[src/rtl/skc_pkg.sv]
// Shared definitions for the bit-serial key checker.
//   skc_state_e    : checker FSM states
//   SKC_LFSR_TAPS  : feedback mask for the 16-bit keystream LFSR (taps 16,14,13,11)
//   SKC_KEY_W_DEF  : default key width
//   skc_lfsr_next  : one LFSR step (shift right, feedback into bit 15)
package skc_pkg;

    typedef enum logic [1:0] {
        IDLE = 2'd0,
        BUSY = 2'd1,
        DONE = 2'd2
    } skc_state_e;

    // Tap n of the polynomial corresponds to bit 16-n of the right-shifting register.
    localparam logic [15:0] SKC_LFSR_TAPS = 16'h002D;
    localparam int          SKC_KEY_W_DEF = 16;

    function automatic logic [15:0] skc_lfsr_next(input logic [15:0] s);
        return {^(s & SKC_LFSR_TAPS), s[15:1]};
    endfunction

endpackage

[src/rtl/skc_lfsr.sv]
// Keystream generator: 16-bit Fibonacci LFSR, output bit is q[0].
// Ports:
//   C     in   clock, rising edge
//   R     in   synchronous active-high reset, loads seed
//   load  in   reload seed (start of a new check)
//   step  in   advance one position (a key bit was accepted)
//   seed  in   reload value
//   q     out  current register contents
module skc_lfsr
    import skc_pkg::*;
(
    input  logic        C,
    input  logic        R,
    input  logic        load,
    input  logic        step,
    input  logic [15:0] seed,
    output logic [15:0] q
);

    logic [15:0] lfsr_q;

    always_ff @(posedge C) begin
        if (R || load) begin
            lfsr_q <= seed;
        end else if (step) begin
            lfsr_q <= skc_lfsr_next(lfsr_q);
        end
    end

    assign q = lfsr_q;

endmodule

[config.mk]
export PLATFORM = ihp-sg13g2
export DESIGN_NAME = skc_lfsr
export DESIGN_NICKNAME = d
export VERILOG_FILES = /design/src/rtl/skc_pkg.sv /design/src/rtl/skc_lfsr.sv
export SDC_FILE = /design/constraint.sdc
export NUM_CORES = 1
export LEC_CHECK = 0
export BUFFER_PORTS_ARGS = -buffer_cell sg13g2_buf_2
export CORE_AREA = 22 22 85 88
export CTS_CLUSTER_SIZE = 5
export DETAILED_ROUTE_END_ITERATION = 10
export DIE_AREA = 0 0 107 110
export MAX_ROUTING_LAYER = Metal4
export PLACE_DENSITY = 0.73
export SLEW_MARGIN = 30
export SYNTH_ARGS = -nofsm -noshare
export SYNTH_HDL_FRONTEND = slang
export SYNTH_SLANG_ARGS = --single-unit
[constraint.sdc]
create_clock -name C -period 0.8 [get_ports C]
set_input_delay 0.12 -clock C [delete_from_list [all_inputs] [get_ports C]]
set_output_delay 0.12 -clock C [all_outputs]
set_load 0.02 [all_outputs]
[ihp-sg13g2_excerpts/config.mk]
# Some lines of ihp-sg13g2/config.mk
# A value set with ?= is a default, which the design's own settings replace.
export DONT_USE_CELLS += \
sg13g2_lgcp_1 \
sg13g2_sighold \
sg13g2_slgcp_1 \
sg13g2_dfrbp_2
export IO_PLACER_V ?= Metal2
export IO_PLACER_H ?= Metal3
export CORE_MARGIN ?= 17.5
export PLACE_DENSITY ?= 0.65
export MIN_ROUTING_LAYER    ?= Metal2
export MAX_ROUTING_LAYER    ?= Metal5
[ihp-sg13g2_excerpts/tech.lef]
# Some lines of ihp-sg13g2/lef/sg13g2_tech.lef
LAYER Metal2
  TYPE ROUTING ;
  DIRECTION VERTICAL ;
  PITCH 0.48 ;
  WIDTH 0.20 ;
END Metal2
LAYER Metal3
  TYPE ROUTING ;
  DIRECTION HORIZONTAL ;
  PITCH 0.42 ;
  WIDTH 0.20 ;
END Metal3
LAYER Metal4
  TYPE ROUTING ;
  DIRECTION VERTICAL ;
  PITCH 0.48 ;
  WIDTH 0.20 ;
END Metal4
LAYER Metal5
  TYPE ROUTING ;
  DIRECTION HORIZONTAL ;
  PITCH 0.42 ;
  WIDTH 0.20 ;
END Metal5
# Some lines of ihp-sg13g2/lef/sg13g2_stdcell.lef
SITE CoreSite
  CLASS CORE ;
  SIZE 0.48 BY 3.78 ;
END CoreSite
[ihp-sg13g2_excerpts/setRC.tcl]
# Some lines of ihp-sg13g2/setRC.tcl
# Resistance in kohm and capacitance in pF, per um of wire. Final timing uses extracted values instead.
set_layer_rc -layer Metal2 -resistance 2.53519E-03 -capacitance 1.69121E-04
set_layer_rc -layer Metal3 -resistance 1.54329E-03 -capacitance 1.82832E-04
set_layer_rc -layer Metal4 -resistance 6.31424E-04 -capacitance 1.66454E-04
set_layer_rc -layer Metal5 -resistance 6.84051E-04 -capacitance 8.57431E-05
set_wire_rc -signal -resistance 2.07259E-03 -capacitance 1.73072E-04
set_wire_rc -clock -resistance 2.48603E-03 -capacitance 1.44812E-04
[ihp-sg13g2_excerpts/cells.lib]
/* Excerpt of the cell library that the flow read, with its values unchanged. Cells: for some kinds
   of gate, the type with the most total area after synthesis of the first run. It also covers part
   of the worst setup path after synthesis of the first run. Some of that path's arcs have their
   delay table, with only the index points near the path's slews and loads. Of an arc's conditions,
   only those that set its delay on the path are kept. Everything else is left out. */
/* ihp-sg13g2/lib/sg13g2_stdcell_typ_1p20V_25C.lib */
library (sg13g2_stdcell_typ_1p20V_25C) {
  delay_model : table_lookup;
  capacitive_load_unit (1,pf);
  leakage_power_unit : "1pW";
  time_unit : "1ns";
  voltage_unit : "1V";
  input_threshold_pct_fall : 50;
  input_threshold_pct_rise : 50;
  nom_temperature : 25;
  nom_voltage : 1.2;
  output_threshold_pct_fall : 50;
  output_threshold_pct_rise : 50;
  slew_lower_threshold_pct_fall : 20;
  slew_lower_threshold_pct_rise : 20;
  slew_upper_threshold_pct_fall : 80;
  slew_upper_threshold_pct_rise : 80;
  operating_conditions (sg13g2_stdcell_typ_1p20V_25C) {
    process : 1;
    temperature : 25;
    voltage : 1.2;
  }
  lu_table_template (TIMING_DELAY_7x7ds1) {
    variable_1 : input_net_transition;
    variable_2 : total_output_net_capacitance;
  }
  cell (sg13g2_a21oi_2) {
    area : 14.5152;
    cell_leakage_power : 228.946;
    pin (Y) {
      direction : "output";
      function : "!((A1*A2)+B1)";
    }
    pin (A1) {
      direction : "input";
      capacitance : 0.00581304;
      rise_capacitance : 0.00575811;
      fall_capacitance : 0.00586796;
    }
    pin (A2) {
      direction : "input";
      capacitance : 0.00608028;
      rise_capacitance : 0.00617136;
      fall_capacitance : 0.0059892;
    }
    pin (B1) {
      direction : "input";
      capacitance : 0.00564011;
      rise_capacitance : 0.00578165;
      fall_capacitance : 0.00549856;
    }
  }
  cell (sg13g2_buf_8) {
    area : 23.5872;
    cell_leakage_power : 692.69;
    pin (X) {
      direction : "output";
      function : "A";
    }
    pin (A) {
      direction : "input";
      capacitance : 0.00856578;
      rise_capacitance : 0.00870885;
      fall_capacitance : 0.00842272;
    }
  }
  cell (sg13g2_dfrbpq_1) {
    area : 48.9888;
    cell_leakage_power : 510.516;
    pin (Q) {
      direction : "output";
      function : "IQ";
      timing () {
        related_pin : "CLK";
        timing_sense : non_unate;
        timing_type : rising_edge;
        cell_rise (TIMING_DELAY_7x7ds1) {
          index_1 ("0.0186, 0.0966");
          index_2 ("0.0234, 0.039");
          values ( \
            "0.221556, 0.264872", \
            "0.259702, 0.303134" \
          );
        }
      }
    }
    pin (CLK) {
      direction : "input";
      capacitance : 0.00276968;
      rise_capacitance : 0.00296935;
      fall_capacitance : 0.00253673;
    }
    pin (D) {
      direction : "input";
      capacitance : 0.00141962;
      rise_capacitance : 0.00140953;
      fall_capacitance : 0.00142972;
    }
    pin (RESET_B) {
      direction : "input";
      capacitance : 0.00508666;
      rise_capacitance : 0.00509659;
      fall_capacitance : 0.00507838;
    }
    ff (IQ,IQN) {
      clear : "RESET_B'";
      clocked_on : "CLK";
      next_state : "D";
    }
  }
  cell (sg13g2_o21ai_1) {
    area : 9.072;
    pin (Y) {
      direction : "output";
      function : "!((A1+A2)*B1)";
      timing () {
        related_pin : "A1";
        timing_sense : negative_unate;
        timing_type : combinational;
        cell_fall (TIMING_DELAY_7x7ds1) {
          index_1 ("0.0186, 0.0966, 0.174");
          index_2 ("0.001, 0.0234");
          values ( \
            "0.0463427, 0.141384", \
            "0.0732122, 0.176555", \
            "0.089886, 0.206298" \
          );
        }
      }
    }
    pin (A1) {
      direction : "input";
      capacitance : 0.00337155;
      rise_capacitance : 0.00346418;
      fall_capacitance : 0.00327892;
    }
    pin (A2) {
      direction : "input";
      capacitance : 0.0033406;
      rise_capacitance : 0.00352754;
      fall_capacitance : 0.00315366;
    }
    pin (B1) {
      direction : "input";
      capacitance : 0.00320963;
      rise_capacitance : 0.00329962;
      fall_capacitance : 0.00311964;
    }
  }
  cell (sg13g2_xnor2_1) {
    area : 14.5152;
    pin (Y) {
      direction : "output";
      function : "!(A^B)";
      timing () {
        related_pin : "A";
        timing_sense : positive_unate;
        timing_type : combinational;
        when : "B";
        cell_rise (TIMING_DELAY_7x7ds1) {
          index_1 ("0.0186, 0.0966");
          index_2 ("0.001, 0.0234, 0.039");
          values ( \
            "0.0729248, 0.140903, 0.184162", \
            "0.10391, 0.172873, 0.216345" \
          );
        }
      }
    }
    pin (A) {
      direction : "input";
      capacitance : 0.00562179;
      rise_capacitance : 0.00565498;
      fall_capacitance : 0.0055886;
    }
    pin (B) {
      direction : "input";
      capacitance : 0.00508831;
      rise_capacitance : 0.00510961;
      fall_capacitance : 0.00506701;
    }
  }
  cell (sg13g2_xor2_1) {
    area : 14.5152;
    pin (X) {
      direction : "output";
      function : "(A^B)";
      timing () {
        related_pin : "A";
        timing_sense : positive_unate;
        timing_type : combinational;
        when : "!B";
        cell_rise (TIMING_DELAY_7x7ds1) {
          index_1 ("0.0966, 0.174, 0.3294");
          index_2 ("0.001, 0.0234");
          values ( \
            "0.108702, 0.241829", \
            "0.133612, 0.266107", \
            "0.170334, 0.302101" \
          );
        }
      }
    }
    pin (A) {
      direction : "input";
      capacitance : 0.00574527;
      rise_capacitance : 0.00581365;
      fall_capacitance : 0.00567688;
    }
    pin (B) {
      direction : "input";
      capacitance : 0.00513561;
      rise_capacitance : 0.00521677;
      fall_capacitance : 0.00505445;
    }
  }
}
== Yosys cells after proc, flatten, opt, wreduce, memory -nomap -nowiden ==
Index checks and enable logic that the tools add are counted.

* Register bits after elaboration: 16
* Input bits: 20

* Muxes and demuxes: 2
* Reductions and logical operators: 3

{| class="wikitable"
|+ Operators by type and width
! cell !! number
|-
| 2-to-1 mux 16 bit || 2
|-
| XOR reduction 16 bit || 1
|-
| nonzero test 2 bit || 1
|-
| logical OR 1 bit || 1
|}

== Depth between registers and ports, before layout ==
Gate-level depths: netlist of the first run.

* Word-level depth: 3
* Mapped depth: 5
* Gate-level depth less buffers: 3

== Worst setup path after synthesis of the first run ==
OpenSTA, ideal clock, no wires.

* Path kind: register -> register
* Start point: reg lfsr_q[2] (netlist: q[2])
* End point: reg lfsr_q[15] (netlist: q[15])
* Library setup time: 123 ps
* Data arrival time: 554 ps
* Setup slack: 123 ps
* Cell stages (with the launch flop): 4
* Path buffers: 0
* Period minus slack after synthesis: 677 ps
* Cell sequence: dfrbpq_1 > xor2_1 > xnor2_1 > o21ai_1

* Word-level cells in the longest chain between the ends: 3

{| class="wikitable"
|+ Ends and longest elaborated chain
! what !! line !! source
|-
| start, declared || skc_lfsr.sv:20 || <nowiki>logic [15:0] lfsr_q;</nowiki>
|-
| start signal, assigned || skc_lfsr.sv:26 || <nowiki>lfsr_q <= skc_lfsr_next(lfsr_q);</nowiki>
|-
| XOR reduction 16 bit || skc_pkg.sv:19 || <nowiki>return {^(s & SKC_LFSR_TAPS), s[15:1]};</nowiki>
|-
| 2-to-1 mux 16 bit || skc_lfsr.sv:25 || <nowiki>end else if (step) begin</nowiki>
|-
| 2-to-1 mux 16 bit || skc_lfsr.sv:23 || <nowiki>if (R || load) begin</nowiki>
|}

Every way passes these cells. The select of a mux whose other input is x is not followed.
A chain may end at the register's enable or synchronous reset.

== Worst setup path after layout of the first run ==
* Start point: reg lfsr_q[3] (netlist: q[3])
* End point: reg lfsr_q[15] (netlist: q[15])

Same word-level chain as after synthesis.

== The excerpt's cells in the synthesized netlist of the first run ==
{| class="wikitable"
|+ Cells by type
! cell !! number !! area (um2)
|-
| dfrbpq_1 || 16 || 783.8
|-
| a21oi_2 || 15 || 217.7
|-
| buf_8 || 6 || 141.5
|-
| xor2_1 || 2 || 29.0
|-
| xnor2_1 || 1 || 14.5
|-
| o21ai_1 || 1 || 9.1
|-
| other types (10) || 52 || 471.7
|-
| total || 93 || 1667.4
|}

== Worst setup path after synthesis of the first run, arc by arc ==
OpenSTA, ideal clock, no wires.

* Path kind: register -> register
* Launch clock arrival: 0.0000 ns

{| class="wikitable"
|+ Arc by arc
! cell !! pins !! transitions !! input slew (ns) !! fanout !! load (pF) !! arc delay (ns)
|-
| dfrbpq_1 || CLK to Q || rise to rise || 0.0000 || 4 || 0.0311 || 0.2338
|-
| xor2_1 || A to X || rise to rise || 0.1339 || 1 || 0.0056 || 0.1483
|-
| xnor2_1 || A to Y || rise to rise || 0.0831 || 1 || 0.0035 || 0.1061
|-
| o21ai_1 || A1 to Y || rise to fall || 0.0683 || 1 || 0.0014 || 0.0654
|}

* Data arrival time: 0.5536 ns
* Data required time: 0.6770 ns
* Setup slack: 0.1234 ns

==> results.toml, run 1 <==
[critical_path]
critPathKind = "reg2reg"
reg2regPathDepth = 3
path_buf_inv = 0
cp_top_family = "flip-flops"
worstReg2RegStart = "q[3]$_DFFE_PP_"
max_stage_delay_ps = 230
cp-start-kind = "flop"
r2r_slack_ps = 110
cp.arrival_ps = 750
required_ps = 850
crit_path_max_fanout = 4
crit_slowest_cell = "dfrbpq_1"
cp_num_cells = 3
endpoint = "q[15]$_DFFE_PP_"
crit_start = "q[3]$_DFFE_PP_"
crit_chain = "xor2_1, xnor2_1, o21ai_1"
critPathCaptureType = "flop"
timing.rr.end = "q[15]$_DFFE_PP_"

[logic_synthesis]
yosysTopAreaCellShare_pct = 47.0
synth.area.top_cells = "dfrbpq_1 47%, a21oi_2 13%, buf_8 8.5%"
synth_area_per_cell_sq_um = 17.9
synth_area_sq_um = 1670
ys_seq_area_share_pct = 47.0
synthCells = 93
yosys_warnings = 1
synth_seq_cells = 16
synth_area_leader_cell = "dfrbpq_1"
synth.distinct_cells = 16

[die]
die-area_sq_um = 11800
io_pins = 36
die_h_um = 110
initial_core_util_pct = 41.3
tap_cells = 0
row_count = 17
die_w_um = 107
core_region_area_sq_um = 4040

[pwr]
p_sw_share_pct = 21.3
p_switching_uw = 381
peakVddDrop_mv = 3.50
p_seq_share_pct = 65.3
p_int_mw = 1.41
powerDensity_nw_per_um2 = 852
combPwrFrac_pct = 18.0
clock_power_share_pct = 16.7
power_mw = 1.79
cellLeakagePower_nw = 131

[global_route]
grt_pass1_vias = 786
track_usage_pct = 5.80
busiest_layer = "Metal2"
grt_pass1_wl_um = 5030
antenna_found_initial = 0
grt_max_degree = 9
metal3_usage_pct = 5.83
metal4_usage_pct = 0
grt_use_metal2_pct = 11.6
grt-ovfl-total = 0

[clock_network]
insertion_delay_ps = 190
ctsHoldBuffers = 0
cts_resized = 0
clock_sinks = 16
cts_buffers = 5
post-cts-setup-buffer-count = 0
cts_root_buffer = "buf_2"
cts_tree = "built"
cts_max_level = 2
cts.reportedPaths.clkPinSlew_ps = 50
cts_buffer_depth = 2

[timing]
fin_tns_setup_ps = 0
skew_ps = 3.70
drv_slew = 0
rsz0062_at_grt = "no"
finalCriticalPeriod_ps = 692
timing.fmax_mhz = 1450
worst_pin_slew_ps = 129
drv_fanout = 0
relSlewSlack_pct = 94.9
finalHoldViolCount = 0
setup_viol = 0
worst_slack_ps = 108
period_share_pct = 86.4

[flow_run]
maxCapViolCount = 0

[route]
wl_per_cell_um = 21.9
wl_metal3_um = 1270
drt_first_pass_iters = 4
wl_metal2_um = 2040
drt-initial-drc-count = 25
routed_wl_um = 3320
drt.antenna.violating_nets = 0
drc = 0
vias = 760
via_per_inst = 5.00
wl_metal4_um = 13

[placed_design]
dp_slack_ps = 41.5
port_buffers = 35
place_inst = 147
dpl.hpwl_um = 2770
gp_congestion = 0.608

[finish]
seq_area_sq_um = 784
multi_input_area_sq_um = 715
fin_nets = 174
finalNonFillerCells = 152
fillers = 251
largest_reg_flops = 16
layout-drive-gt1-share_pct = 42.8
syn2layout_area_growth_pct = 25.9
final_common_cell = "buf_2"
post-route-util_pct = 52.0
mostFrequentLayoutCells = "42 x buf_2, 16 x dfrbpq_1, 16 x tiehi"
antenna_cells = 0

[outcome]
status = "completed"

[min_path]
hp-class = "in2reg"
[metal layers]
metal   vias to the layer above  part of all wire, %
Metal1                      423                    -
Metal2                      329                   61
Metal3                        8                   38
Metal4                        0                 0.39
Metal5                        -                    0
[power by group through the flow]
stage                     logic (mW)  registers, mW  clock network, mW
after floorplan                0.183           1.21                  0
after global routing           0.354           1.17              0.338
after detailed placement       0.326           1.18                  0
after CTS                      0.326           1.17              0.310
after global placement         0.317           1.18                  0
final                          0.322           1.17              0.299
[per-stage QoR]
step	cell area (sq um)	hold WS, ps
floorplan	1780	229
global placement	2050	296
detailed placement	2050	298
CTS	2100	95.0
global route	2100	78.7
finish	2100	102
[worst min-delay path by stage]
stage	depth (start not counted)	slack (ps)	to	startpoint
floorplan	2	230	q[10]$_DFFE_PP_	seed[10]
global placement	3	300	q[10]$_DFFE_PP_	seed[10]
detailed placement	3	300	q[10]$_DFFE_PP_	seed[10]
CTS	3	90	q[10]$_DFFE_PP_	seed[10]
global route	3	80	q[10]$_DFFE_PP_	seed[10]
finish	3	100	q[10]$_DFFE_PP_	seed[10]
[tightest hold or removal path: cells and delay by family]
kind            cells  cell delay [ps]
buf+inv             1               60
simple gates        1               60
compound gates      1               30
[area by class of cell]
class	count	share of cell area, %
Clock buffer	5	2.16
Timing Repair Buffer	46	20.7
Inverter	1	0.259
Sequential cell	16	37.3
Tie cell	16	5.53
Multi-Input combinational cell	68	34.1
[synthesized netlist by cell type (all sizes together)]
master	n
buf	7
o21ai	1
nor2	16
tiehi	1
dfrbpq	16
mux2	1
nand2b	1
nor2b	15
inv	1
xor2	2
a21oi	30
nand2	1
xnor2	1
[cells by family after synthesis]
| logic type | share of synthesized area [%] |
|---|---|
| simple gates | 17.4 |
| other cells | 0.435 |
| mux | 1.09 |
| compound gates | 21.8 |
| xor+xnor | 2.61 |
| buf+inv | 9.68 |
| flops | 47.0 |
(Power assumes the default switching activity.)
==> inputs of run 2 (changes only) <==
ABC_AREA = 1   (was not set)
PLACE_DENSITY = 0.7   (was 0.73)
==> run 2 against run 1 <==
  * Clock power down 1%
  * Critical path type unchanged
  * Sequential power barely moved
  * Sequential share of layout area rose by 2.0 points
  * Utilization shrank 2.7 points
  * Cell count grew 3.9%
  * Power is 3.3% lower
==> results.toml, run 2 <==
[route]
wl_metal3_um = 1300
routed_wl_um = 3280
drt-initial-drc-count = 38
via_per_inst = 4.95
vias = 782
wl_per_cell_um = 20.7
wl_metal4_um = 115
drt.antenna.violating_nets = 0
wl_metal2_um = 1870
drc = 0
drt_first_pass_iters = 5

[placed_design]
dp_slack_ps = 51.3
dpl.hpwl_um = 2670
gp_congestion = 0.587
port_buffers = 35

[logic_synthesis]
ys_seq_area_share_pct = 49.6
synth_area_sq_um = 1580
synth.distinct_cells = 16
synth_seq_cells = 16
synth_common_cells = "22 x nand2_1, 16 x dfrbpq_1, 15 x inv_1, 13 x a21oi_1, 13 x a22oi_1"
synth_area_leader_cell = "dfrbpq_1"
synth_area_per_cell_sq_um = 16.0
synthFlopType = "dfrbpq_1"
synth.area.top_cells = "dfrbpq_1 50%, nand2_1 10%, a22oi_1 8.9%"
synth.most_common_cell = "nand2_1"
yosysTopAreaCellShare_pct = 49.6
synthCells = 99
yosys_warnings = 1

[clock_network]
cts_buffers = 5
post-cts-setup-buffer-count = 0
cts_tree = "built"
cts_max_level = 2
insertion_delay_ps = 190
cts_resized = 0
clock_sinks = 16
ctsHoldBuffers = 0
cts_root_buffer = "buf_2"
cts_buffer_depth = 2
cts.reportedPaths.clkPinSlew_ps = 50

[global_route]
grt_pass1_vias = 813
track_usage_pct = 5.75
grt_pass1_wl_um = 5020
grt_max_degree = 9
antenna_found_initial = 0
grt-ovfl-total = 0

[die]
io_pins = 36
die_w_um = 107
tap_cells = 0
core_region_area_sq_um = 4040
row_count = 17
die_h_um = 110
initial_core_util_pct = 39.2
die-area_sq_um = 11800

[finish]
seq_area_sq_um = 784
final_common_cell = "buf_2"
multi_input_area_sq_um = 559
fillers = 270
fin_nets = 180
layout-drive-gt1-share_pct = 29.1
syn2layout_area_growth_pct = 25.8
mostFrequentLayoutCells = "42 x buf_2, 22 x nand2_1, 16 x dfrbpq_1, 16 x tiehi, 15 x inv_1"
largest_reg_flops = 16
antenna_cells = 0

[timing]
rsz0062_at_grt = "no"
worst_pin_slew_ps = 153
period_share_pct = 86.6
finalHoldViolCount = 0
timing.fmax_mhz = 1440
skew_ps = 3.32
drv_slew = 0
setup_viol = 0
fin_tns_setup_ps = 0
relSlewSlack_pct = 93.9
drv_fanout = 0
finalCriticalPeriod_ps = 693
worst_slack_ps = 107

[pwr]
cellLeakagePower_nw = 132
powerDensity_nw_per_um2 = 868
peakVddDrop_mv = 5.08

[critical_path]
cp-start-kind = "flop"
crit_path_max_fanout = 5
critPathKind = "reg2reg"
cp.arrival_ps = 770
required_ps = 880
critPathCaptureType = "flop"

[min_path]
hp-class = "in2reg"

[flow_run]
maxCapViolCount = 0

[outcome]
status = "completed"
## run 2: cell types whose count changed after synthesis, moves of 10 or more
cell,previous run,this run
nand2_1,1,22
nor2b_1,15,0
a21oi_2,15,1
inv_1,1,15
a22oi_1,0,13
nor2_1,10,0
## run 2: final timing paths
path         slack (ps)         endpoint  cells past startpoint      startpoint
max                 110  q[15]$_DFFE_PP_                      5  q[5]$_DFFE_PP_
min                 100  q[13]$_DFFE_PP_                      3        seed[13]
max reg2reg         110  q[15]$_DFFE_PP_                      5  q[5]$_DFFE_PP_
min reg2reg         310   q[6]$_DFFE_PP_                      2  q[7]$_DFFE_PP_
## run 2: kinds of logic (layout without fill, tap and decap cells)
logic type | Yosys count | after routing | share of synthesized area, %
simple gates | 29 | 29 | 14.3
xor+xnor | 4 | 4 | 3.67
flops | 16 | 16 | 49.6
buf+inv | 22 | 66 | 14.7
other cells | 1 | 16 | 0.459
compound gates | 27 | 27 | 17.3
## run 2: final cells by class
type                       instances  share of cell area [%]
sequential                        16                    39.4
multi-input combinational         60                    28.1
timing repair buffer              45                    19.8
tie                               16                    5.83
inverter                          16                    4.65
clock buffer                       5                    2.28
## run 2: power breakdown
group          internal (mW)  switching [mW]
clock network          0.123           0.172
logic                  0.113           0.144
registers               1.13          0.0410
## run 2: metal layers
metal	vias to the layer above	GRT usage, %	share of wire, %
Metal2	326	11.1	57
Metal4	0	0.245	3.5
Metal1	437	-	-
Metal5	-	-	0
Metal3	19	5.89	40
## run 2: critical path, stage by stage (launching register included)
cell,delay (ps)
dfrbpq_1,250
xor2_1,140
nand2_1,60
nand3_1,50
nand2_1,50
nand2_1,30
## run 2: metrics by stage
step	hold slack (ps)	power, mW	util [%]	instance area, sq um	cells
after floorplan	227	1.35	-	1690	114
after global placement	295	1.44	48.1	1950	153
after detailed placement	297	1.45	48.1	1950	153
after CTS	95.2	1.74	49.3	1990	158
after global routing	83.3	1.80	49.3	1990	158
final	98.4	1.73	49.3	1990	158
==> inputs of run 3 (changes only) <==
CELL_PAD_IN_SITES_DETAIL_PLACEMENT = 1   (was not set)
CELL_PAD_IN_SITES_GLOBAL_PLACEMENT = 2   (was not set)
CORE_AREA = not set   (was 22 22 85 88)
CORE_ASPECT_RATIO = 0.9   (was not set)
CORE_MARGIN = 24   (was not set)
CORE_UTILIZATION = 27   (was not set)
DIE_AREA = not set   (was 0 0 107 110)
PLACE_DENSITY = not set   (was 0.7)
PLACE_DENSITY_LB_ADDON = 0.1   (was not set)
==> run 3 against run 2 <==
  * Sequential share of layout area shrank 0.67 points
  * Flip-flop and latch count is the same
  * Register-to-register slack is essentially flat
  * Fmax grew 1.8%
  * Critical path type unchanged
  * Largest cell class unchanged
  * Highest routed layer unchanged
==> results.toml, run 3 (synthesis gave the netlist of run 2 again) <==
[die]
die_w_um = 129
die-area_sq_um = 15500
io_pins = 36
initial_core_util_pct = 28.8
die_h_um = 121
row_count = 18
core_region_area_sq_um = 5490
tap_cells = 0

[timing]
finalCriticalPeriod_ps = 681
finalHoldViolCount = 0
setup_viol = 0
relSlewSlack_pct = 93.1
worst_pin_slew_ps = 173
fin_tns_setup_ps = 0
rsz0062_at_grt = "no"
drv_slew = 0
skew_ps = 0.945
timing.fmax_mhz = 1470
drv_fanout = 0
period_share_pct = 85.1

[route]
drt.antenna.violating_nets = 0
drt_first_pass_iters = 3
drc = 0
via_per_inst = 4.79
wl_per_cell_um = 23.3
routed_wl_um = 3660
vias = 752
drt-initial-drc-count = 13

[critical_path]
crit_chain = "xor2_1, nand2_1, nand3_1, nand2_1, nand2_1"
crit_path_max_fanout = 5
worstReg2RegStart = "q[3]$_DFFE_PP_"
timing.rr.end = "q[15]$_DFFE_PP_"
critPathKind = "reg2reg"
cp.arrival_ps = 750
cp-start-kind = "flop"
required_ps = 870
r2r_slack_ps = 120
crit_start = "q[3]$_DFFE_PP_"
crit_slowest_cell = "dfrbpq_1"
max_stage_delay_ps = 240
critPathCaptureType = "flop"
endpoint = "q[15]$_DFFE_PP_"
path_common_cell = "nand2_1"
reg2regPathDepth = 5

[clock_network]
cts_tree = "built"
clock_sinks = 16
cts_buffers = 5
cts_max_level = 2
insertion_delay_ps = 180
cts_resized = 0
cts.reportedPaths.clkPinSlew_ps = 40
cts_root_buffer = "buf_4"
post-cts-setup-buffer-count = 0
cts_buffer_depth = 2
ctsHoldBuffers = 0

[pwr]
cellLeakagePower_nw = 210
peakVddDrop_mv = 4.58
powerDensity_nw_per_um2 = 913
power_mw = 1.85

[finish]
mostFrequentLayoutCells = "36 x buf_2, 22 x nand2_1, 16 x dfrbpq_1, 16 x tiehi, 15 x inv_1"
layout-drive-gt1-share_pct = 29.3
syn2layout_area_growth_pct = 28.0
fin_nets = 179
fillers = 415
seq_area_sq_um = 784
post-route-util_pct = 36.9
multi_input_area_sq_um = 559
largest_reg_flops = 16
final_common_cell = "buf_2"
finalNonFillerCells = 157
antenna_cells = 0

[flow_run]
maxCapViolCount = 0

[global_route]
track_usage_pct = 4.76
antenna_found_initial = 0
grt_max_degree = 9
grt_pass1_vias = 852
grt_pass1_wl_um = 5520
grt-ovfl-total = 0

[min_path]
hp-class = "in2reg"

[placed_design]
place_inst = 152
dpl.hpwl_um = 3100
gp_congestion = 0.568
port_buffers = 35

[outcome]
status = "completed"
## run 3: changes by cell type in the layout (fill, tap and decap cells not counted)
cell / previous run / this run
buf_1: 8 / 7
buf_8: 0 / 1
buf_4: 0 / 5
buf_2: 42 / 36
## run 3: worst min path at each step
stage	startpoint	to	slack, ps	depth (start not counted)
2_1_floorplan	seed[12]	q[12]$_DFFE_PP_	230	2
3_3_place_gp	q[7]$_DFFE_PP_	q[6]$_DFFE_PP_	290	2
3_5_place_dp	seed[9]	q[9]$_DFFE_PP_	300	3
4_1_cts	seed[9]	q[9]$_DFFE_PP_	100	3
5_1_grt	seed[2]	q[2]$_DFFE_PP_	100	3
6_report	seed[9]	q[9]$_DFFE_PP_	110	3
## run 3: area by class of cell
cell class	count	area share, %
clock buffers	5	3.58
inverters	16	4.57
multi-input cells	60	27.6
flip-flops and latches	16	38.7
tie cells	16	5.73
repair buffers	44	19.8
## run 3: through the flow
step / setup WS [ps] / hold WS (ps) / cell area, sq um
finish: 119 / 108 / 2020
global route: 59.5 / 99.6 / 2020
CTS: 102 / 102 / 2020
detailed placement: 18.8 / 297 / 1950
global placement: 71.5 / 291 / 1950
floorplan: 126 / 227 / 1690
## run 3: power breakdown
group          internal [mW]  switching (mW)
combinational          0.116           0.147
clock                  0.228           0.177
sequential              1.14          0.0409
## run 3: worst max-delay path, delay by kind of cell (launching register included)
kind / cells / cell delay, ps
xor+xnor: 1 / 140
flops: 1 / 240
simple gates: 4 / 180
## run 3: routing by layer
layer	up-vias	global-route usage, %	wire length (um)
Metal5	-	-	0
Metal4	0	0	4
Metal3	4	5.85	1630
Metal2	309	8.12	2020
Metal1	439	-	-
